**src/rtl/con_ff_unit.sv**
```systemverilog
// CON flip-flop unit: decodes the IR branch condition, evaluates it against
// the bus or latched Z/N flags, and holds the result with valid and stats.
module con_ff_unit #(
    parameter int DATA_WIDTH = 32,
    parameter int COND_LSB   = 19,
    parameter int CNT_WIDTH  = 16
) (
    input  logic                  clock,
    input  logic                  clear,
    input  logic                  con_in,
    input  logic [31:0]           ir_in,
    input  logic [DATA_WIDTH-1:0] bus_in,
    input  logic                  use_flags,
    input  logic                  flags_load,
    input  logic                  con_clr,
    output logic                  con_out,
    output logic                  con_valid,
    output logic                  flag_z,
    output logic                  flag_n,
    output logic [CNT_WIDTH-1:0]  eval_count,
    output logic [CNT_WIDTH-1:0]  taken_count
);

    typedef enum logic [1:0] {
        S_IDLE = 2'd0,
        S_EVAL = 2'd1,
        S_HOLD = 2'd2
    } state_t;

    state_t               r_state;
    state_t               w_next;
    logic                 w_capture;
    logic                 w_clr;
    logic [2:0]           r_cond;
    logic                 r_op_z;
    logic                 r_op_n;
    logic                 r_con;
    logic                 r_valid;
    logic                 r_flag_z;
    logic                 r_flag_n;
    logic [CNT_WIDTH-1:0] r_eval_cnt;
    logic [CNT_WIDTH-1:0] r_taken_cnt;
    logic                 w_bus_z;
    logic                 w_bus_n;
    logic                 w_op_z;
    logic                 w_op_n;
    logic                 w_result;
    logic [2:0]           w_cond;
    logic                 w_unused_ir;

    assign w_cond      = ir_in[COND_LSB+2:COND_LSB];
    assign w_unused_ir = ^ir_in;
    assign w_bus_z     = (bus_in == '0);
    assign w_bus_n     = bus_in[DATA_WIDTH-1];
    // Flag mode reads the registered flags, so a coincident load is not seen
    assign w_op_z      = use_flags ? r_flag_z : w_bus_z;
    assign w_op_n      = use_flags ? r_flag_n : w_bus_n;

    always_comb begin
        w_result = 1'b0;
        unique case (r_cond)
            3'b000: w_result = r_op_z;
            3'b001: w_result = !r_op_z;
            3'b010: w_result = !r_op_n;
            3'b011: w_result = r_op_n;
            3'b100: w_result = !r_op_n && !r_op_z;
            3'b101: w_result = r_op_n || r_op_z;
            3'b110: w_result = 1'b1;
            3'b111: w_result = 1'b0;
            default: w_result = 1'b0;
        endcase
    end

    always_comb begin
        w_next    = r_state;
        w_capture = 1'b0;
        w_clr     = 1'b0;
        unique case (r_state)
            S_IDLE: begin
                if (con_in) begin
                    w_capture = 1'b1;
                    w_next    = S_EVAL;
                end
            end
            S_EVAL: w_next = S_HOLD;
            S_HOLD: begin
                if (con_in) begin
                    w_capture = 1'b1;
                    w_next    = S_EVAL;
                end else if (con_clr) begin
                    w_clr  = 1'b1;
                    w_next = S_IDLE;
                end
            end
            default: w_next = S_IDLE;
        endcase
    end

    always_ff @(posedge clock or negedge clear) begin
        if (!clear) begin
            r_state <= S_IDLE;
        end else begin
            r_state <= w_next;
        end
    end

    always_ff @(posedge clock or negedge clear) begin
        if (!clear) begin
            r_cond      <= '0;
            r_op_z      <= 1'b0;
            r_op_n      <= 1'b0;
            r_con       <= 1'b0;
            r_valid     <= 1'b0;
            r_flag_z    <= 1'b0;
            r_flag_n    <= 1'b0;
            r_eval_cnt  <= '0;
            r_taken_cnt <= '0;
        end else begin
            if (flags_load) begin
                r_flag_z <= w_bus_z;
                r_flag_n <= w_bus_n;
            end
            if (w_capture) begin
                r_cond  <= w_cond;
                r_op_z  <= w_op_z;
                r_op_n  <= w_op_n;
                r_valid <= 1'b0;
            end else if (w_clr) begin
                r_con   <= 1'b0;
                r_valid <= 1'b0;
            end else if (r_state == S_EVAL) begin
                r_con   <= w_result;
                r_valid <= 1'b1;
                if (r_eval_cnt != '1) begin
                    r_eval_cnt <= r_eval_cnt + 1'b1;
                end
                if (w_result && (r_taken_cnt != '1)) begin
                    r_taken_cnt <= r_taken_cnt + 1'b1;
                end
            end
        end
    end

    assign con_out     = r_con;
    assign con_valid   = r_valid;
    assign flag_z      = r_flag_z;
    assign flag_n      = r_flag_n;
    assign eval_count  = r_eval_cnt;
    assign taken_count = r_taken_cnt;

endmodule

```
**config.mk**
```make
export PLATFORM = asap7
export DESIGN_NAME = con_ff_unit
export DESIGN_NICKNAME = d
export VERILOG_FILES = /design/src/rtl/con_ff_unit.sv
export SDC_FILE = /design/constraint.sdc
export NUM_CORES = 1
export LEC_CHECK = 0
export BUFFER_PORTS_ARGS = -buffer_cell BUFx2_ASAP7_75t_R
export CAP_MARGIN = 30
export CELL_PAD_IN_SITES_DETAIL_PLACEMENT = 1
export CELL_PAD_IN_SITES_GLOBAL_PLACEMENT = 2
export CORE_UTILIZATION = 33
export CORNER = BC
export DETAILED_ROUTE_END_ITERATION = 16
export PLACE_DENSITY_LB_ADDON = 0.1
export SETUP_SLACK_MARGIN = 15.0
export SYNTH_ARGS = -nofsm -noshare
export SYNTH_HDL_FRONTEND = slang
export SYNTH_SLANG_ARGS = --single-unit
```
**constraint.sdc**
```tcl
# times in ps, capacitances in fF
create_clock -name clock -period 508 [get_ports clock]
set_clock_uncertainty 20 [all_clocks]
set_input_delay 25.4 -clock clock [delete_from_list [all_inputs] [get_ports clock]]
set_output_delay 25.4 -clock clock [all_outputs]
set_load 1 [all_outputs]
```
==> out/results.tsv, run 1 <==
metric	value	unit
finalCoreUtilization	46.24	%
clk_pin_slew	28	ps
worst-path-buf-inv	0	
hold_path.class	input pin to asynchronous set/reset pin	
cap_viol_max_count	0	
final_area	44.66	µm²
synth_top_cells_by_count	DFFASRHQNx1, INVx1, XNOR2x2	
crit_chain	OR5x1 > OR5x1 > OAI21x1 > OR4x2 > OR2x2 > XNOR2x1	
crit_path_max_incr_delay	52	ps
num_io_pins	106	
via_per_inst	5.801	
synth.yosys.warnings	1	
p_per_area	7396	nW/µm²
nNetsFinal	435	
start_util	34.04	%
wl_per_cell	1.577	µm
crit_start	eval_count[1]	
die_h	11.98	µm
period_needed	256.7	ps
cts_setup_buffers	0	
worst_path_max_delay_cell	DFFASRHQNx1	
rsz0062_at_grt	false	
area_delta_synth_final	35.83	%
dr_total_vias	2535	
drc_errors	0	
maxUsedRoutingLayer	M5	
core-area	96.58	µm²
endpoint_kind	flop	
drt-m2-wl	243	µm
root_buffer	BUFx2	
cp.depth	6	
path_delay_family	simple AND/OR/NAND/NOR gates	
cts_resized	0	
rr_endpoint	eval_count[4]	
cts_tree	done	
grt_pass1_wl	1156	µm
yosysUniqueCellTypes	26	
power_leakage	0.02165	µW
numCtsBuffers	5	
first_pass_iters	2	
rr_startpoint	eval_count[1]	
drv_slew	0	
seq_area_frac_synth	49.58	%
die-width	11.98	µm
rows	36	
final_antenna_net_count	0	
post_synth.cell_area_avg	0.1501	µm²
drtIter0Drc	48	
wirelength	689	µm
dpl-instance-area	42.14	µm²
max_freq	3.895	GHz
critical_path_required	517	ps
rr_worst_depth	6	
path_max_fanout	9	
crit_type	flop to flop	
path_common_cell	OR5x1	
vdd_drop_max	1857	µV
place_congestion	0.5071	
worst_ep_arrival_time	266	ps
clk_latency	40	ps
diodes	0	
dominantRegCellSynth	DFFASRHQNx1	
grt_pass1_vias	2696	
period_share	50.53	%
max-clock-path-buffers	2	
drive_gt1_share	41.64	%
r2r_setup_slack	251	ps
relSlewSlack	55.91	%
hold_viol	1	
synthCells	219	
outcome	complete, but fails checks	
ys_ff_latch	43	
setup_violations	0	
endpoint	eval_count[4]	
worst-slew-pin-transition	141.1	ps
cts_num_sinks	43	
synth_area	32.88	µm²
synthTopCellsByArea	DFFASRHQNx1, XNOR2x2, INVx1	
grt_max_degree	44	
htreeDepth	2	
startpoint_type	flop	
synth_top_area_share	49.58	%
io_buffers	76	
hpwl	536	µm
wl_m4	39	µm
synth-async-reset-ratio	100.0	%
grt_use_total	6.060	%
overflow	0	
route.m3.wl	335	µm
tns	0	ps
holdBufCountCts	24	
post-synth-top-area-cell	DFFASRHQNx1	
die_area	143.5	µm²
hold-worst-slack	-0.3710	ps
violations	hold timing	
==> layout make-up <==
type	count	area, µm²
Fill cell	698	51.92
Tap cell	72	2.100
Tie cell	43	1.881
Sequential cell	43	16.30
Inverter	43	1.881
Clock buffer	7	0.7727
Multi-Input combinational cell	129	14.43
Timing Repair Buffer	100	7.290
==> power breakdown <==
part	internal, µW	switching (µW)	total, µW
Combinational	62.6	50.9	114
Sequential	120	20.5	140
Clock	35.6	41.0	76.6
Total	218	112	330
==> stage by stage <==
| stage | power, µW | cells | setup WS, ps |
|---|---|---|---|
| 2_1_floorplan | 216.3 | 261 | 268.5 |
| 3_3_place_gp | 252.3 | 406 | 253.5 |
| 3_5_place_dp | 253.1 | 406 | 253.3 |
| 4_1_cts | 333.3 | 437 | 249.5 |
| 5_1_grt | 343.8 | 437 | 242.9 |
| 6_report | 330.3 | 437 | 251.3 |
==> metal layers <==
layer / vias to the layer above / global-route usage (%)
M1: 983 / -
M2: 1366 / 11.48
M3: 120 / 12.49
M4: 66 / 1.738
M5: 0 / 4.012
M6: 0 / 0
M7: - / 0
==> cell families after synthesis <==
kind of cell,Yosys count,synth area share (%)
compound gates,28,9.135
xor+xnor,23,11.26
flops,43,49.58
other cells,1,0.1330
simple gates,78,23.50
buf+inv,46,6.386
==> flip-flops by register name, indices dropped and copies added, names as in the netlist, 2 cells and up <==
name         cells
eval_count      16
taken_count     16
r_cond           3
r_state          2
==> cells in the final DEF, fill, tap and decap left out, drive strengths merged, types with 4 or more instances in the layout <==
cell type  netlist  routed
INV             43      43
NAND2            6       6
OR3             14      14
DFFASRHQN       43      43
XNOR2           22      22
OA21             4       4
TIEHI            1      43
BUF              3     107
OAI21            8       8
AND2             8       8
OR2              4       4
OR4             19      19
AO21             9       9
AOI21            4       4
OR5             13      13
NOR2            12      12
==> worst min-delay path by stage <==
stage                     to
2_1_floorplan        con_out
3_3_place_gp       r_cond[1]
6_report       eval_count[8]
3_5_place_dp       r_cond[0]
5_1_grt               flag_n
4_1_cts               flag_n
Note: power is estimated with default switching activity, not from simulation.
==> run 2: changes to the inputs <==
--- a/config.mk
+++ b/config.mk
@@ -9,7 +9,7 @@
 export CAP_MARGIN = 30
 export CELL_PAD_IN_SITES_DETAIL_PLACEMENT = 1
 export CELL_PAD_IN_SITES_GLOBAL_PLACEMENT = 2
-export CORE_UTILIZATION = 33
+export CORE_UTILIZATION = 28
 export CORNER = BC
 export DETAILED_ROUTE_END_ITERATION = 16
 export PLACE_DENSITY_LB_ADDON = 0.1
==> constraint.sdc (replaced) <==
# times in ps, capacitances in fF
create_clock -name clock -period 220 [get_ports clock]
set_clock_uncertainty 20 [all_clocks]
set_input_delay 11 -clock clock [delete_from_list [all_inputs] [get_ports clock]]
set_output_delay 11 -clock clock [all_outputs]
set_load 1 [all_outputs]
==> out/results.tsv, run 2 (same netlist as run 1, synthesis figures left out) <==
metric	value	unit	change
rows	39		+8.3%
hold_path.class	input pin to flop		
max_freq	4.348	GHz	+12%
dr_total_vias	2821		+11%
die-width	12.84	µm	+7.1%
clockPowerShare	21.4	%	-1.8 points
max-clock-path-buffers	2		unchanged
total_power	903.6	µW	+170%
grt_use_total	6.123	%	+0.062 points
crit_type	flop to flop		
drv_slew	0		unchanged
wl_per_cell	1.556	µm	-1.3%
finalCoreUtilization	45.85	%	-0.39 points
tns	-59.39	ps	-59.39 ps
grt_pass1_wl	1316	µm	+14%
hold_viol	0		-1
power.net_switching	291.8	µW	+160%
diodes	0		unchanged
relSlewSlack	55.86	%	about the same
start_util	28.91	%	-5.1 points
core-area	113.7	µm²	+18%
cap_viol_max_count	0		unchanged
fillCellCount	830		+19%
die_h	12.84	µm	+7.1%
cts_num_sinks	43		unchanged
final_cell_mix	BUFx2, BUFx3, INVx1, DFFASRHQNx1, TIEHIx1		
grt_pass1_vias	2968		+10%
multi_input_area	15.25	µm²	+5.7%
path_max_fanout	4		-5
io_buffers	76		unchanged
violations	setup timing		
wirelength	812	µm	+18%
drtIter0Drc	46		-4.2%
numCtsBuffers	5		unchanged
endpoint_kind	flop		
period_needed	230.0	ps	-26.74 ps
htreeDepth	2		unchanged
outcome	complete, but fails checks		
drc_errors	0		unchanged
via_per_inst	5.404		-6.8%
layout_setup_ws	-9.969	ps	-261.3 ps
vdd_drop_max	5644	µV	+200%
r2r_setup_slack	-10	ps	-261 ps
final_area	52.14	µm²	+17%
cts_tree	done		
final_antenna_net_count	0		unchanged
p_per_area	17330	nW/µm²	+130%
die_area	164.8	µm²	+15%
rsz0062_at_grt	true		
seqCellArea	16.30	µm²	unchanged
startpoint_type	flop		
overflow	0		unchanged
clk_pin_slew	18	ps	-10 ps
area_delta_synth_final	58.58	%	
period_share	104.5	%	+54 points
worst-slew-pin-transition	141.2	ps	+0.1622 ps
num_io_pins	106		unchanged
drive_gt1_share	52.25	%	+11 points
p_comb_share	44.6	%	+10 points
root_buffer	BUFx4		
hpwl	595.7	µm	+11%
hold-worst-slack	2.296	ps	+2.667 ps
final_common_cell	BUFx2		
clk_latency	44	ps	+4 ps
first_pass_iters	2		unchanged
seq_power_share	33.9	%	-8.5 points
critical_path_required	230	ps	-287 ps
dpl-instance-area	46.42	µm²	+10%
place_congestion	0.5047		-0.47%
power.internal	611.8	µW	+180%
grt_max_degree	44		unchanged
worst_ep_arrival_time	240	ps	-26 ps
swShare	32.29	%	-1.7 points
power_leakage	0.03016	µW	+39%
nNetsFinal	513		+18%
setup_violations	10		+10
run 2: changes by cell type in the layout (fill, tap and decap cells not counted), sizes merged:
| cell | previous run | this run |
|---|---|---|
| BUF | 107 | 182 |
| INV | 43 | 44 |
| NOR2 | 12 | 13 |
| OAI21 | 8 | 9 |
| XOR2 | 1 | 2 |
run 2: path summary, 6_finish.rpt:
kind                               startpoint  cells past startpoint              end
worst max-delay path            eval_count[3]                      6   eval_count[13]
worst min-delay path               flags_load                      5           flag_z
worst max register to register  eval_count[3]                      6   eval_count[13]
worst min register to register  eval_count[4]                      2    eval_count[4]
max in group asynchronous               clear                      4  taken_count[12]
min in group asynchronous               clear                      4    eval_count[9]
run 2: cell type report:
| type | count | share of cell area (%) |
|---|---|---|
| Tie cell | 43 | 3.607 |
| Sequential cell | 43 | 31.26 |
| Tap cell | 78 | 4.362 |
| Multi-Input combinational cell | 132 | 29.25 |
| Timing Repair Buffer | 175 | 26.17 |
| Clock inverter | 1 | 0.1678 |
| Inverter | 43 | 3.607 |
| Clock buffer | 7 | 1.566 |
run 2: power groups by stage:
stage               Combinational [µW]  Clock [µW]  Sequential (µW)
floorplan                          187           0              324
CTS                                402         201              308
finish                             403         194              307
global placement                   351           0              313
detailed placement                 352           0              314
global route                       424         207              310
run 2: stage by stage:
stage               worst slack (ps)  cells
detailed placement            -17.80    457
global route                  -16.02    522
floorplan                     -15.30    261
CTS                           -13.50    520
finish                        -9.969    522
global placement              -18.35    457
run 2: worst max-delay path, cell delays in order, from the launching register on:
cell and delay, ps:
DFFASRHQNx1 45, OR5x1 37, BUFx3 16, OR3x4 35, OR5x1 33, NOR2x1 11, XNOR2x2 21
run 2: routing by layer:
layer / part of all wire (%) / track usage [%] / wire [µm]
M4: 5.7 / 2.065 / 46
M5: 8.3 / 3.185 / 67
M3: 50 / 12.85 / 406
M6: 0 / 0 / 0
M7: 0 / 0 / 0
M2: 36 / 11.84 / 292
run 2: timing repair:
item / in CTS / in global routing
endpoints found under the setup margin: 32 / 33
cloned: 3 / 0
hold buffers: 42 / 0
hold endpoints to repair: 54 / 0
pin swaps: 27 / 11
gates resized for setup: 6 / 0
setup buffers: 10 / 2
==> run 3: changes to the inputs <==
==> constraint.sdc (replaced) <==
# times in ps, capacitances in fF
create_clock -name clock -period 220 [get_ports clock]
set_clock_uncertainty 20 [all_clocks]
set_input_delay 44 -clock clock [delete_from_list [all_inputs] [get_ports clock]]
set_output_delay 44 -clock clock [all_outputs]
set_load 1 [all_outputs]
==> out/results.tsv, run 3 (same netlist as run 1, synthesis figures left out) <==
metric	value	unit	change
outcome	complete, but fails checks		
violations	setup timing		
final_antenna_net_count	0		unchanged
final_common_cell	BUFx2		
wirelength	760	µm	-6.4%
path_common_cell	OR5x1		
cap_viol_max_count	0		unchanged
nNetsFinal	467		-9.0%
place_congestion	0.5072		+0.50%
tns	-108.9	ps	-49.49 ps
start_util	28.91	%	unchanged
hpwl	591.1	µm	-0.77%
wl_per_cell	1.597	µm	+2.6%
p_per_area	17900	nW/µm²	+3.3%
drv_slew	0		unchanged
diodes	0		unchanged
rows	39		unchanged
layout_setup_ws	-15.50	ps	-5.533 ps
grt_pass1_wl	1210	µm	-8.1%
die_h	12.84	µm	unchanged
area_delta_synth_final	47.54	%	
numCtsBuffers	5		unchanged
worst_path_max_delay_cell	DFFASRHQNx1		
rsz0062_at_grt	true		
drc_errors	0		unchanged
crit_type	flop to flop		
grt_use_total	5.695	%	-0.43 points
io_buffers	76		unchanged
hold_viol	0		unchanged
endpoint_kind	flop		
grt_max_degree	44		unchanged
final_cell_mix	BUFx2, BUFx3, INVx1, DFFASRHQNx1, TIEHIx1		
clk_latency	43	ps	about the same
htreeDepth	2		unchanged
root_buffer	BUFx4		
core-area	113.7	µm²	unchanged
crit_chain	OR5x1 > OR5x1 > OAI21x1 > OR4x2 > OR2x2 > XNOR2x1		
period_needed	235.5	ps	+5.533 ps
period_share	107.0	%	+2.5 points
path_delay_family	simple AND/OR/NAND/NOR gates		
via_per_inst	5.620		+4.0%
crit_path_max_incr_delay	45	ps	about the same
overflow	0		unchanged
max-clock-path-buffers	2		unchanged
worst_ep_arrival_time	247	ps	+7 ps
cts_tree	done		
die-width	12.84	µm	unchanged
grt_pass1_vias	2715		-8.5%
hold_path.class	input pin to asynchronous set/reset pin		
num_io_pins	106		unchanged
path_max_fanout	8		+4
clk_pin_slew	19	ps	about the same
power_leakage	0.02722	µW	-9.8%
vdd_drop_max	4929	µV	-13%
first_pass_iters	2		unchanged
setup_violations	14		+4
finalCoreUtilization	42.65	%	-3.2 points
max_freq	4.246	GHz	-2.3%
worst-slew-pin-transition	150.3	ps	+9.040 ps
critical_path_required	232	ps	+2 ps
drtIter0Drc	32		-30%
relSlewSlack	53.03	%	-2.8 points
dpl_worst_slack	-15.36	ps	+2.441 ps
drive_gt1_share	46.73	%	-5.5 points
worst-path-buf-inv	0		-1
dr_total_vias	2675		-5.2%
die_area	164.8	µm²	unchanged
cts_num_sinks	43		unchanged
startpoint_type	flop		
## run 3: changes by cell type in the layout (fill, tap and decap cells not counted), sizes merged
cell and change:
BUF -45, OAI21 -1
## run 3: report_power, final
group          leakage [µW]  switching, µW  internal [µW]
clock              0.000750            101           98.2
sequential          0.00461           30.9            277
combinational        0.0219            152            210
## run 3: worst paths after layout
| check | from | end | slack, ps | cells after the start |
|---|---|---|---|---|
| min | clear | eval_count[9] | 1 | 1 |
| max in group asynchronous | clear | taken_count[15] | 144 | 1 |
| min reg2reg | eval_count[4] | eval_count[4] | 27 | 2 |
| min in group clock | use_flags | r_op_n | 3 | 3 |
| max | eval_count[4] | eval_count[4] | -16 | 6 |
| max reg2reg | eval_count[4] | eval_count[4] | -16 | 6 |
## run 3: layout make-up
class | instances | area (µm²)
fill | 764 | 65.22
sequential | 43 | 16.30
multi-input combinational | 131 | 14.96
timing repair buffer | 130 | 10.26
tap | 78 | 2.274
inverter | 43 | 1.881
tie | 43 | 1.881
clock buffer | 7 | 0.8602
clock inverter | 1 | 0.08748
## run 3: layer usage
layer / up-vias / track usage, % / wire [µm]
M7: - / 0 / 0
M6: 0 / 0 / 0
M5: 2 / 3.135 / 67
M4: 67 / 2.065 / 45
M3: 111 / 11.87 / 372
M2: 1447 / 10.84 / 274
M1: 1048 / - / -
## run 3: repair_timing
| item | 4_1_cts | 5_1_grt |
|---|---|---|
| hold buffers | 8 | 0 |
| gates resized for setup | 3 | 2 |
| endpoints found under the setup margin | 32 | 33 |
| setup buffers | 6 | 2 |
| pin swaps | 21 | 5 |
| cloned | 2 | 0 |
| hold endpoints to repair | 7 | 0 |
## run 3: stage by stage
stage / std cells / cell area (µm²) / power (µW) / hold slack (ps)
detailed placement: 450 / 45.81 / 654.8 / 27.31
CTS: 474 / 48.22 / 872.7 / 1.671
global placement: 450 / 45.81 / 652.5 / 26.56
global route: 476 / 48.51 / 906.2 / 1.558
finish: 476 / 48.51 / 868.3 / 1.481
floorplan: 261 / 34.98 / 510.5 / 7.097
